$ cat config.mk
export PLATFORM = ihp-sg13g2
export DESIGN_NAME = keypad_scan
export DESIGN_NICKNAME = d
export VERILOG_FILES = /design/src/rtl/keypad_pkg.sv /design/src/rtl/scan_tick.sv /design/src/rtl/keypad_scan.sv
export SDC_FILE = /design/constraint.sdc
export NUM_CORES = 1
export LEC_CHECK = 0
export BUFFER_PORTS_ARGS = -buffer_cell sg13g2_buf_2
export CAP_MARGIN = 20
export CORE_ASPECT_RATIO = 1.25
export CORE_MARGIN = 20
export CORE_UTILIZATION = 30
export DETAILED_ROUTE_END_ITERATION = 7
export MAX_ROUTING_LAYER = Metal4
export REMOVE_ABC_BUFFERS = 1
export SETUP_SLACK_MARGIN = 0.15
export SYNTH_ARGS = -nofsm -noshare
export SYNTH_HDL_FRONTEND = slang
export SYNTH_SLANG_ARGS = --single-unit
$ cat constraint.sdc
create_clock -name cp -period 1.6 [get_ports cp]
set_clock_uncertainty 0.15 [all_clocks]
set_input_delay 0.08 -clock cp [delete_from_list [all_inputs] [get_ports cp]]
set_output_delay 0.08 -clock cp [all_outputs]
set_load 0.02 [all_outputs]
$ cat src/rtl/keypad_pkg.sv
// keypad_pkg
// Shared definitions for the 4x4 keypad scanner:
//   state_t     - scanner FSM state encoding
//   ROWS_RST    - row drive pattern after reset (row 0 active, active-low)
//   KEY_W       - width of the key code (row*4 + col)
//   lowest_low  - index of the lowest-numbered low bit in a 4-bit active-low vector
//   row_index   - index of the single low bit in the row drive pattern
package keypad_pkg;

    typedef enum logic [1:0] {
        SCAN     = 2'd0,
        DEBOUNCE = 2'd1,
        HELD     = 2'd2,
        RELEASE  = 2'd3
    } state_t;

    localparam logic [3:0] ROWS_RST = 4'b1110;
    localparam int         KEY_W    = 4;

    function automatic logic [1:0] lowest_low(input logic [3:0] vec);
        logic [1:0] idx;
        idx = 2'd0;
        for (int i = 3; i >= 0; i--) begin
            if (!vec[i]) idx = 2'(i);
        end
        return idx;
    endfunction

    function automatic logic [1:0] row_index(input logic [3:0] vec);
        return lowest_low(vec);
    endfunction

endpackage

$ cat src/rtl/scan_tick.sv
// scan_tick
// Free-running scan divider. Produces a one-cycle tick every SCAN_DIV cycles.
// Ports:
//   cp   in  - clock
//   rst  in  - synchronous active-high reset (counter to 0)
//   tick out - high for one cycle when the counter sits at SCAN_DIV-1
module scan_tick #(
    parameter int SCAN_DIV = 100000
) (
    input  logic cp,
    input  logic rst,
    output logic tick
);

    localparam int CW = (SCAN_DIV > 1) ? $clog2(SCAN_DIV) : 1;

    logic [CW-1:0] cnt;

    always_ff @(posedge cp) begin
        if (rst) begin
            cnt <= '0;
        end else if (cnt == CW'(SCAN_DIV - 1)) begin
            cnt <= '0;
        end else begin
            cnt <= cnt + CW'(1);
        end
    end

    assign tick = (cnt == CW'(SCAN_DIV - 1));

endmodule

$ cat src/rtl/keypad_scan.sv
// keypad_scan
// 4x4 matrix keypad scanner with debounce on both press and release.
// Ports:
//   cp        in  - clock
//   rst       in  - synchronous active-high reset
//   rows      out - row drive, active-low, exactly one row low
//   cols      in  - column sense, active-low, asynchronous to cp
//   key       out - accepted key code (row*4 + col)
//   key_valid out - one-cycle pulse per accepted press (and per repeat)
//   key_held  out - high from press acceptance until release acceptance
// Build option: define KEYPAD_REPEAT_EN to re-pulse key_valid every
// REPEAT_SCANS ticks while a key stays held.
//
// state    | meaning
// ---------+-----------------------------------------------------------
// SCAN     | rotating rows one per tick, looking for any low column
// DEBOUNCE | row frozen, counting ticks the captured column stays low
// HELD     | key accepted, waiting for the captured column to go high
// RELEASE  | row frozen, counting ticks the captured column stays high
module keypad_scan
    import keypad_pkg::*;
#(
    parameter int SCAN_DIV     = 100000,
    parameter int DEB_SCANS    = 4,
    parameter int REPEAT_SCANS = 50
) (
    input  logic             cp,
    input  logic             rst,
    output logic [3:0]       rows,
    input  logic [3:0]       cols,
    output logic [KEY_W-1:0] key,
    output logic             key_valid,
    output logic             key_held
);

    logic       tick;
    logic [3:0] cols_m;
    logic [3:0] cols_s;
    state_t     state;
    logic [1:0] col_sel;
    logic [3:0] cnt;
    logic       col_up;

`ifdef KEYPAD_REPEAT_EN
    localparam int RW = $clog2(REPEAT_SCANS) + 1;
    logic [RW-1:0] rep_cnt;
`else
    // Keeps the parameter referenced in builds without auto-repeat.
    logic unused_repeat;
    assign unused_repeat = (REPEAT_SCANS > 0);
`endif

    scan_tick #(.SCAN_DIV(SCAN_DIV)) u_tick (
        .cp   (cp),
        .rst  (rst),
        .tick (tick)
    );

    // Rows stay frozen outside SCAN, so this always refers to the captured key.
    assign col_up = cols_s[col_sel];

    always_ff @(posedge cp) begin
        if (rst) begin
            cols_m    <= 4'b1111;
            cols_s    <= 4'b1111;
            rows      <= ROWS_RST;
            key       <= '0;
            key_valid <= 1'b0;
            key_held  <= 1'b0;
            state     <= SCAN;
            col_sel   <= 2'd0;
            cnt       <= 4'd0;
`ifdef KEYPAD_REPEAT_EN
            rep_cnt   <= '0;
`endif
        end else begin
            cols_m    <= cols;
            cols_s    <= cols_m;
            key_valid <= 1'b0;
            if (tick) begin
                case (state)
                    SCAN: begin
                        if (cols_s != 4'b1111) begin
                            col_sel <= lowest_low(cols_s);
                            cnt     <= 4'd1;
                            state   <= DEBOUNCE;
                        end else begin
                            rows <= {rows[2:0], rows[3]};
                        end
                    end
                    DEBOUNCE: begin
                        if (!col_up) begin
                            // cnt already includes the capture tick, so acceptance
                            // lands DEB_SCANS ticks after capture.
                            if (cnt >= 4'(DEB_SCANS)) begin
                                key       <= {row_index(rows), col_sel};
                                key_valid <= 1'b1;
                                key_held  <= 1'b1;
                                state     <= HELD;
`ifdef KEYPAD_REPEAT_EN
                                rep_cnt   <= '0;
`endif
                            end else begin
                                cnt <= cnt + 4'd1;
                            end
                        end else begin
                            state <= SCAN;
                            rows  <= {rows[2:0], rows[3]};
                        end
                    end
                    HELD: begin
                        if (col_up) begin
                            cnt   <= 4'd1;
                            state <= RELEASE;
                        end
`ifdef KEYPAD_REPEAT_EN
                        else if (rep_cnt == RW'(REPEAT_SCANS - 1)) begin
                            rep_cnt   <= '0;
                            key_valid <= 1'b1;
                        end else begin
                            rep_cnt <= rep_cnt + RW'(1);
                        end
`endif
                    end
                    RELEASE: begin
                        if (!col_up) begin
                            state <= HELD;
                        end else if (cnt >= 4'(DEB_SCANS)) begin
                            key_held <= 1'b0;
                            state    <= SCAN;
                            rows     <= {rows[2:0], rows[3]};
                        end else begin
                            cnt <= cnt + 4'd1;
                        end
                    end
                    default: state <= SCAN;
                endcase
            end
        end
    end

endmodule
# [After elaboration in Yosys (flattened, before gate mapping)]
# Cells that the tools add are included.
# Widths: inputs -> output; s select.
[classes] addsub=2 bitwise_logic=3 n_eq_ne=15 muxes=34 n_reduce_logical=11 n_lt_le_gt_ge=2
[op_table] op="$mux 4" count=9
[op_table] op="$mux 2" count=14
[op_table] op="$add 17x1->17 const B" count=1
[op_table] op="$eq 17x17->1 const B" count=1
[op_table] op="$ne 2x2->1 const B" count=8
[op_table] op="$pmux 4 s4" count=1
[op_table] op="$pmux 4 s3" count=1
[op_table] op="$reduce_and 6->1" count=2
[op_table] op="$reduce_and 5->1" count=2
[op_table] op="$pmux 2 s4" count=1
[op_table] op="$mux 1" count=6
[op_table] op="$ne 3x3->1 const B" count=2
[op_table] op="$add 4x1->4 const B" count=1
[op_table] op="$eq 2x2->1 const B" count=2
[op_table] op="$ge 4x3->1 const B" count=1
[op_table] op="$ne 4x4->1 const B" count=1
[op_table] op="$reduce_and 4->1" count=1
[op_table] op="$reduce_or 4->1" count=1
[op_table] op="$lt 2x3->1 const B" count=1
[op_table] op="$not 1->1" count=3
[op_table] op="$reduce_and 3->1" count=1
[op_table] op="$reduce_bool 3->1" count=1
[op_table] op="$bmux 1 s2" count=1
[op_table] op="$eq 2x1->1 const B" count=1
[op_table] op="other kinds (4)" count=4
[word_totals] out_inout_bits=10 inputBits=6 ff_bits=43

# [Longest topological paths before layout]
# Gate-level depths: netlist (run 1).
[logic_depth] depth_word=4 depth_mapped=6 depth_no_buf=5

# [Cells and area by module]
# Synthesis (run 1) repeated with hierarchy kept, for this count alone.
[unflattened] hier_cells=208 area_unflattened_um2=3757.6
[modules_own_cells] module="keypad_scan" cells_per_inst=117 n_inst=1 area_per_inst_um2=2184.5
[modules_own_cells] module="scan_tick" cells_per_inst=91 n_inst=1 area_per_inst_um2=1573.1

# [Least setup slack after synthesis (run 1)]
# No wires, ideal clock.
[synth_path] path_type="reg2reg" startpoint="reg u_tick.cnt[1]" endpoint="reg key[0]" synth_period_minus_slack_ns=1.339 path_stages_with_launch=6 arrival_time_ns=1.067 n_path_buf=0 required_ns=1.328 slack_ns=0.261 path_cell_list="dfrbpq_1 > and4_2 > nand2_2 > or3_1 > nor3_2 > mux2_1"
[synth_between] elab_chain_len=2
[synth_rtl] item="from (decl)" line_no="scan_tick.sv:17" source="logic [CW-1:0] cnt;"
[synth_rtl] item="from (signal assigned)" line_no="scan_tick.sv:25" source="cnt <= cnt + CW'(1);"
[synth_rtl] item="$eq 17x17->1" line_no="scan_tick.sv:29" source="assign tick = (cnt == CW'(SCAN_DIV - 1));"
[synth_rtl] item="$reduce_and 4->1 (no source line)"
[synth_rtl] item="to (signal assigned)" line_no="keypad_scan.sv:96" source="key <= {row_index(rows), col_sel};"
[synth_rtl] item="to (decl)" line_no="keypad_scan.sv:31" source="output logic [KEY_W-1:0] key,"
# No other way between the ends.
# A chain may end at the register's enable or synchronous reset.

# [Worst setup path in the final report (run 1)]
[layout_path] startpoint="reg u_tick.cnt[1]" endpoint="reg key[3]"
# The elaborated chain is that of the path after synthesis.

==> results.toml, run 1 <==
[critical_path]
cp.arrival_ns = 1.37
cp_top_family = "simple AND/OR/NAND/NOR gates"
cp_cell_sequence = "and4_2 > nand2_2 > or3_1 > nor3_2 > buf_8 > mux2_1"
start_kind = "register"
critPathLaunch = "u_tick.cnt[1]"
cp-end-kind = "register"
critPathSlowestCell = "dfrbpq_1"
critPathRequiredTime_ns = 1.56
r2r-start = "u_tick.cnt[1]"
crit_type = "reg2reg"
ff2ff_setup_slack_ns = 0.19
critical_path.max_stage_delay_ns = 0.23
path_buf_inv = 1
critPathMaxFanout = 6

[synthesis]
synth_comb_area_leader = "simple AND/OR/NAND/NOR gates"
synth_area_per_cell_um2 = 17.8
yosysMostFrequentCell = "dfrbpq_1"
synthesis.area_um2 = 3960
synth_top_area_share_pct = 53.3
synth-xor-area-share_pct = 5.87
ys_warn_count = 1
yosys-top-cells-count = "43 x dfrbpq_1, 35 x nor2_1, 14 x mux2_1, 14 x or2_1, 12 x nor2b_1"
yosysTopAreaCell = "dfrbpq_1"
yosysSeqAreaShare_pct = 53.3
yosys.area_share.simple_pct = 27.9
yosys_register_bits = 43
synth-compound-area-share_pct = 3.26
syn_inst = 222
synth-main-ff-cell = "dfrbpq_1"
synth_area_leaders = "dfrbpq_1 53%, nor2_1 6.4%, mux2_1 6.4%"
synthDistinctLibCells = 32
synthMuxAreaShare_pct = 7.39

[pwr]
power.net_switching_w = 0.000287
p_sw_share_pct = 14.6
power_density_nw_per_um2 = 412
irDropWorstVdd_mv = 4.09
leakage_nw = 513
combPwrFrac_pct = 3.3
p_int_w = 0.00168
p_clk_share_pct = 23.2
pwr-share-seq_pct = 73.5

[final_layout]
nets = 315
diodes = 0
n_fill_cell = 826
area_growth_pct = 21.1
drive_above_1_share_pct = 12.2

[status]
status = "completed"

[place]
hpwlAfterDp_um = 4480
globalplace.congestion = 0.568
dp_slack_ns = 0.143
port_buffers = 15

[die]
dieArea_um2 = 24000
tap_cells = 0
die_x_um = 143
die_height_um = 168
core-area_um2 = 12800
pin_count = 16
start_util_pct = 31.0
rows = 33

[timing]
rsz0062_at_grt = "yes"
drv_slew = 0
drv_fanout = 0
maxSlewHeadroom_pct = 89.4
worst_slack_ns = 0.193
setup-tns-final_ns = 0
hold_ws_ns = 0.131
fmax_mhz = 711
setup_violations = 0
worst_slew_pin_slew_ns = 0.267
hold_violations = 0
period_minus_slack_ns = 1.41
final.period_utilization_pct = 88.0

[global_routing]
grt_max_degree = 9
track_usage_pct = 5.05
antenna_found_initial = 0
grt_first_pass_wirelength_um = 9780
overflow = 0
grt_pass1_vias = 1671

[clocking]
cts_root_buf = "buf_4"
htreeDepth = 3
clockBufferDepth = 2
cts_tree = "built"
cts.sinks = 43
numCtsBuffers = 9
clock_latency_ns = 0.23
path_clk_slew_ns = 0.05

[drt]
vias_per_cell = 5.29
dr.first_iter.drc_count = 47
wl_per_cell_um = 19.0
wl_metal4_um = 247
antenna_left = 0
wl_metal3_um = 2380
drt_pass1_iterations = 4
wl_metal2_um = 3280
remaining_drc_errors = 0
totalWireLength_um = 5910
num_vias = 1652

[worst_hold_path]
worstHoldStart = "cols_m[2]"
hp-class = "reg2reg"

[job]
drv_cap = 0
kinds of logic (layout without fill, tap and decap cells):
| kind of cell | Yosys count | count (layout) |
|---|---|---|
| xor gates and xnor gates | 16 | 16 |
| other | 1 | 43 |
| DFF | 43 | 43 |
| buffers and inverters | 13 | 61 |
| and+or+nand+nor | 121 | 121 |
| muxes | 15 | 15 |
| AOI/OAI and AO/OA | 13 | 13 |
layout make-up:
type                    instances  area [µm²]  area share [%]
clock buffers                   9         131            2.73
clock inverters                 5        27.2           0.568
inverters                       7        38.1           0.795
multi-input cells             165        1780            37.1
flip-flops and latches         43        2110            44.0
tie cells                      43         312            6.51
repair buffers                 40         396            8.25
worst reg2reg max path, delay by kind of cell (launching register included):
kind	cells	stage delay [ns]
buffers and inverters	1	0.11
DFF	1	0.23
muxes	1	0.15
and+or+nand+nor	4	0.66
layout by cell type (no fill, tap or decap), types with 2 or more instances in the layout:
master         Yosys  final
tiehi              1     43
dfrbpq_1          43     41
nor2_1            35     35
buf_2              2     16
buf_1              4     16
or2_1             14     14
mux2_1            14     14
inv_1              7     12
nor2b_1           12     12
buf_4              0     11
nand2_1           10     10
nand4_1            9      9
xor2_1             9      9
a21oi_1            8      8
nand3_1            8      8
xnor2_1            7      7
and2_1             6      6
nor3_1             5      5
nand2b_1           5      5
dlygate4sd3_1      0      5
and3_1             4      4
nor4_2             1      3
nor4_1             5      3
nor3_2             2      2
o21ai_1            2      2
dfrbpq_2           0      2
worst paths after layout:
path                             endpoint  cells after the start
worst max-delay path               key[3]                      6
worst min-delay path            cols_s[2]                      1
worst max register to register     key[3]                      6
worst min register to register  cols_s[2]                      1
power by group through the flow:
stage	sequential [W]	clock, W	combinational, W
2_1_floorplan	0.00147	0	0.0000337
3_3_place_gp	0.00147	0	0.0000568
5_1_grt	0.00145	0.000527	0.0000757
3_5_place_dp	0.00147	0	0.0000574
4_1_cts	0.00145	0.000480	0.0000651
6_report	0.00145	0.000457	0.0000660
sequential cells by signal, summed over array words and instances, names as in the netlist:
name / flops
cnt: 4
key: 4
cols_s: 4
u_tick.cnt: 17
key_valid: 1
col_sel: 2
key_held: 1
state: 2
rows: 4
cols_m: 4
routing by layer:
layer	up-vias	part of all wire (%)	GRT usage (%)
Metal5	-	0	-
Metal4	0	4.2	0
Metal3	39	40	5.40
Metal2	692	55	9.65
Metal1	921	-	-
metrics by stage:
step                      power [W]  cell area [µm²]  utilization [%]  instances
final                       0.00197             4790             37.6        312
after global routing        0.00205             4790             37.6        312
after CTS                   0.00199             4710             36.9        305
after detailed placement    0.00152             4440             34.8        285
after global placement      0.00152             4440             34.8        285
after floorplan             0.00150             4210                -        258
what timing repair did:
item	in CTS	in global routing
pin swaps	1	5
resized for setup	1	4
setup buffers	1	7
hold buffers	5	0
hold endpoints to repair	6	0
endpoints found under the setup margin	5	26
(Power assumes the default switching activity.)
==> inputs of run 2 (changes only) <==
Settings changed: ABC_AREA from default to 1.
==> run 2 against run 1 <==
  * Worst setup slack worse by 0.052 ns
  * Die area down 4.8%
  * First-iteration DRC count grew 77%
  * Final cell count is 11% higher
  * Clock power shrank 1%
  * Count of clock-buffer cells in the layout unchanged
  * Hold slack lost 0.0095 ns
  * Global-route usage grew 0.17 points
  * Flip-flop and latch count is the same
==> results.toml, run 2 <==
[critical_path]
critPathMaxFanout = 4
cp.arrival_ns = 1.42
ff2ff_setup_slack_ns = 0.14
critPathSlowestCell = "dfrbpq_2"
critical_path.max_stage_delay_ns = 0.19
cp_cell_sequence = "nand2_2 > nor3_2 > nand4_1 > nor3_2 > nand4_1 > nor3_2 > nand2_2 > nand2b_2 > nor2b_2"
r2r-start = "u_tick.cnt[1]"
critPathLaunch = "u_tick.cnt[1]"
start_kind = "register"
critPathMostFrequentCell = "nor3_2"
critPathRequiredTime_ns = 1.56
r2r_cells = 9
reg2reg_to = "u_tick.cnt[16]"
crit_type = "reg2reg"
cp-end-kind = "register"

[die]
pin_count = 16
core-area_um2 = 12000
rows = 32
tap_cells = 0
die_x_um = 139
dieArea_um2 = 22900
die_height_um = 164
start_util_pct = 30.9

[global_routing]
grt_max_degree = 9
track_usage_pct = 5.22
grt_pass1_vias = 1669
antenna_found_initial = 0
overflow = 0
grt_first_pass_wirelength_um = 9650

[clocking]
path_clk_slew_ns = 0.04
clockBufferDepth = 2
clock_latency_ns = 0.22
htreeDepth = 3
numCtsBuffers = 9
cts.sinks = 43
cts_tree = "built"
cts_root_buf = "buf_4"

[place]
globalplace.congestion = 0.607
port_buffers = 15
hpwlAfterDp_um = 4320
placedInstanceArea_um2 = 4190
dp_slack_ns = 0.0325

[synthesis]
synthesis.area_um2 = 3700
yosysTopAreaCell = "dfrbpq_1"
yosys-top-cells-count = "43 x dfrbpq_1, 42 x inv_1, 32 x nor2_1, 20 x nor3_1, 19 x a21oi_1"
synth-main-ff-cell = "dfrbpq_1"
synth_top_area_share_pct = 56.9
ys_warn_count = 1
synth_area_per_cell_um2 = 15.5
yosysMostFrequentCell = "dfrbpq_1"
yosysSeqAreaShare_pct = 56.9
synth_area_leaders = "dfrbpq_1 57%, nor2_1 6.3%, inv_1 6.2%"
synthDistinctLibCells = 22
yosys_register_bits = 43
syn_inst = 239

[drt]
wl_metal4_um = 282
wl_per_cell_um = 17.7
vias_per_cell = 5.16
wl_metal2_um = 3580
drt_pass1_iterations = 4
remaining_drc_errors = 0
num_vias = 1785
wl_metal3_um = 2270
antenna_left = 0
totalWireLength_um = 6130
dr.first_iter.drc_count = 83

[pwr]
p_clk_share_pct = 23.0
pwr-share-seq_pct = 73.4
combPwrFrac_pct = 3.6
p_int_w = 0.00168
power.net_switching_w = 0.000281
power_density_nw_per_um2 = 415
power_w = 0.00196
leakage_nw = 464
irDropWorstVdd_mv = 3.55
p_sw_share_pct = 14.3

[timing]
rsz0062_at_grt = "yes"
worst_slew_pin_slew_ns = 0.205
final.period_utilization_pct = 91.2
worst_slack_ns = 0.141
period_minus_slack_ns = 1.46
hold_ws_ns = 0.121
drv_fanout = 0
hold_violations = 0
setup-tns-final_ns = 0
fmax_mhz = 685
maxSlewHeadroom_pct = 91.8
setup_violations = 0
drv_slew = 0

[final_layout]
nets = 349
diodes = 0
fin_area_um2 = 4730
top_register = "u_tick.cnt"
largest_reg_flops = 17
layout_common_cells = "43 x tiehi, 39 x inv_1, 39 x dfrbpq_1"
drive_above_1_share_pct = 18.2
area_growth_pct = 27.9
n_fill_cell = 777
mostFrequentLayoutCell = "tiehi"

[worst_hold_path]
min_path_cells = 1
worstHoldStart = "cols_m[0]"
hp-class = "reg2reg"
holdPathEnd = "cols_s[0]"

[status]
status = "completed"

[job]
drv_cap = 0
-- run 2: power groups by stage --
stage | Combinational, W | Sequential, W | Clock [W]
after floorplan | 0.0000348 | 0.00146 | 0
after global placement | 0.0000501 | 0.00146 | 0
after detailed placement | 0.0000515 | 0.00146 | 0
after CTS | 0.0000618 | 0.00144 | 0.000472
after global routing | 0.0000786 | 0.00144 | 0.000511
final | 0.0000701 | 0.00144 | 0.000452
-- run 2: kinds of logic after synthesis --
group	count (synthesis)	synth area share [%]
AOI/OAI and AO/OA	37	9.42
other	1	0.196
DFF	43	56.9
buffers and inverters	45	6.77
and+or+nand+nor	113	26.7
-- run 2: final cells by class --
type | count | area, µm² | area share, %
Clock buffer | 9 | 131 | 2.76
Multi-Input combinational cell | 150 | 1420 | 30.1
Inverter | 42 | 247 | 5.21
Timing Repair Buffer | 54 | 479 | 10.1
Clock inverter | 5 | 27.2 | 0.575
Tie cell | 43 | 312 | 6.60
Sequential cell | 43 | 2110 | 44.7
-- run 2: how the worst max path moves through the flow --
stage | slack, ns | endpoint
2_1_floorplan | 0.10 | u_tick.cnt[16]
3_3_place_gp | 0.09 | cnt[1]
3_5_place_dp | 0.03 | cnt[1]
4_1_cts | 0.14 | key[2]
5_1_grt | 0.01 | cnt[1]
6_report | 0.14 | u_tick.cnt[16]
-- run 2: layer usage --
layer,up-vias,global-route usage (%),part of all wire [%]
Metal1,987,-,-
Metal2,743,10.5,58
Metal3,55,5.20,37
Metal4,0,0,4.6
Metal5,-,-,0
-- run 2: critical path, delay by kind of cell, from the launching register on --
kind             cells  cell delay [ns]
DFF                  1             0.19
and+or+nand+nor      9             1.00
-- run 2: repair_timing --
action | 4_1_cts | 5_1_grt
hold endpoints to repair | 10 | 0
resized for setup | 4 | 30
setup buffers | 14 | 10
setup endpoints to repair | 18 | 31
hold buffers | 5 | 0
pin swaps | 3 | 10
-- run 2: through the flow --
step	std cells	util, %
CTS	336	38.0
floorplan	278	-
finish	346	39.6
global placement	303	35.0
detailed placement	303	35.0
global route	346	39.6
==> inputs of run 3 (changes only) <==
--- a/config.mk
+++ b/config.mk
@@ -14,5 +14,4 @@
 export DETAILED_ROUTE_END_ITERATION = 7
 export MAX_ROUTING_LAYER = Metal4
-export REMOVE_ABC_BUFFERS = 1
 export SETUP_SLACK_MARGIN = 0.15
 export SYNTH_ARGS = -nofsm -noshare
==> constraint.sdc (replaced) <==
create_clock -name cp -period 1.6 [get_ports cp]
set_clock_uncertainty 0.15 [all_clocks]
set_input_delay 0.08 -clock cp [delete_from_list [all_inputs] [get_ports cp]]
set_output_delay 0.08 -clock cp [all_outputs]
set_load 0.005 [all_outputs]
==> run 3 against run 2 <==
  * Sequential power is essentially flat
  * Clock power grew 2%
  * Sequential share of layout area is essentially flat
  * Via count shrank 2.2%
  * Utilization shrank 0.11 points
  * Non-clock buffer count is the same
  * Wire length shrank 3.4%
  * Critical path type unchanged
==> results.toml, run 3 (same netlist as run 2, synthesis figures left out) <==
[final_layout]
n_fill_cell = 778
diodes = 0
instances_no_fill = 346
utilization_pct = 39.5
multi_input_area_um2 = 1400
nets = 349
layout_common_cells = "43 x tiehi, 42 x inv_1, 41 x dfrbpq_1"
largest_reg_flops = 17
top_register = "u_tick.cnt"
drive_above_1_share_pct = 16.2
area_growth_pct = 27.6
seqCellArea_um2 = 2110
mostFrequentLayoutCell = "tiehi"

[worst_hold_path]
hp-class = "reg2reg"
min_path_cells = 1

[pwr]
pwr-share-seq_pct = 73.3
p_sw_share_pct = 14.6
power_density_nw_per_um2 = 417
power.net_switching_w = 0.000287
p_int_w = 0.00168
leakage_nw = 466
p_clk_share_pct = 23.4
combPwrFrac_pct = 3.3
irDropWorstVdd_mv = 5.20

[drt]
remaining_drc_errors = 0
antenna_left = 0
num_vias = 1745
totalWireLength_um = 5920
wl_per_cell_um = 17.1
vias_per_cell = 5.04
dr.first_iter.drc_count = 95
drt_pass1_iterations = 4

[critical_path]
critPathRequiredTime_ns = 1.55
start_kind = "register"
ff2ff_setup_slack_ns = 0.14
cp-end-kind = "register"
critical_path.max_stage_delay_ns = 0.21
critPathSlowestCell = "dfrbpq_2"
crit_type = "reg2reg"
r2r_cells = 10
cp.arrival_ns = 1.41
cp_cell_sequence = "nand2_2 > nor3_2 > inv_1 > nor4_1 > nand2_1 > nor2_2 > nand4_1 > nor2b_1 > nor2_1 > nor3_1"
critPathMaxFanout = 4

[timing]
setup_violations = 0
hold_violations = 0
final.period_utilization_pct = 91.1
drv_fanout = 0
worst_slack_ns = 0.142
drv_slew = 0
hold_ws_ns = 0.116
period_minus_slack_ns = 1.46
worst_slew_pin_slew_ns = 0.197
setup-tns-final_ns = 0
rsz0062_at_grt = "yes"
fmax_mhz = 686
maxSlewHeadroom_pct = 92.2

[clocking]
clockBufferDepth = 2
cts.sinks = 43
cts_root_buf = "buf_4"
htreeDepth = 3
cts_tree = "built"
clock_latency_ns = 0.23
numCtsBuffers = 9
path_clk_slew_ns = 0.04

[die]
dieArea_um2 = 22900
tap_cells = 0
pin_count = 16
rows = 32
core-area_um2 = 12000
die_height_um = 164
die_x_um = 139
start_util_pct = 30.9

[place]
hpwlAfterDp_um = 4340
globalplace.congestion = 0.592
placed_cells = 303
dp_slack_ns = 0.0750
port_buffers = 15

[global_routing]
metal4_usage_pct = 0
antenna_found_initial = 0
overflow = 0
grtUsagemetal2_pct = 9.99
use_metal3_pct = 5.55
grt_max_degree = 9
grt_pass1_vias = 1653
track_usage_pct = 5.22
grt_first_pass_wirelength_um = 9330
grt.busiest_layer = "Metal2"

[job]
drv_cap = 0

[status]
status = "completed"
run 3: changes by cell type in the layout (fill, tap and decap cells not counted), moves of 2 or more:
cell      delta
nor3_2       -2
inv_1        +3
nor3_1       +2
inv_2        -3
dfrbpq_2     -2
dfrbpq_1     +2
run 3: final cells by class:
type	count	share of cell area, %
Clock inverter	5	0.577
Timing Repair Buffer	54	10.5
Inverter	42	5.11
Multi-Input combinational cell	150	29.7
Tie cell	43	6.61
Clock buffer	9	2.77
Sequential cell	43	44.7
run 3: power groups by stage:
stage | Sequential, W | Clock (W) | Combinational, W
finish | 0.00144 | 0.000460 | 0.0000656
global route | 0.00144 | 0.000532 | 0.0000743
CTS | 0.00144 | 0.000484 | 0.0000615
detailed placement | 0.00146 | 0 | 0.0000525
global placement | 0.00146 | 0 | 0.0000518
floorplan | 0.00146 | 0 | 0.0000374
run 3: critical path: cells and delay by family, from the launching register on:
family                 cells  cell delay [ns]
AND/OR/NAND/NOR            9             0.90
flip-flops                 1             0.21
buffers and inverters      1             0.06
run 3: metal layers:
metal   up-vias  wire length, µm  part of all wire, %
Metal5        -                0                    0
Metal2      743             3400                   57
Metal4        0              135                  2.3
Metal3       21             2390                   40
Metal1      981                -                    -
run 3: path summary, 6_finish.rpt:
| path | from | end |
|---|---|---|
| setup / recovery | u_tick.cnt[0] | cnt[1] |
| hold / removal | cols_m[1] | cols_s[1] |
| hold reg to reg | cols_m[1] | cols_s[1] |
| setup reg to reg | u_tick.cnt[0] | cnt[1] |
run 3: repair_timing:
| item | 4_1_cts | 5_1_grt |
|---|---|---|
| pin swaps | 4 | 7 |
| hold buffers | 5 | 0 |
| endpoints found under the setup margin | 15 | 31 |
| hold endpoints to repair | 9 | 0 |
| resized for setup | 4 | 19 |
| setup buffers | 16 | 8 |
run 3: through the flow:
stage               area [µm²]  power [W]
floorplan                 4010    0.00149
global placement          4210    0.00151
detailed placement        4210    0.00151
CTS                       4590    0.00198
global route              4720    0.00204
finish                    4720    0.00197
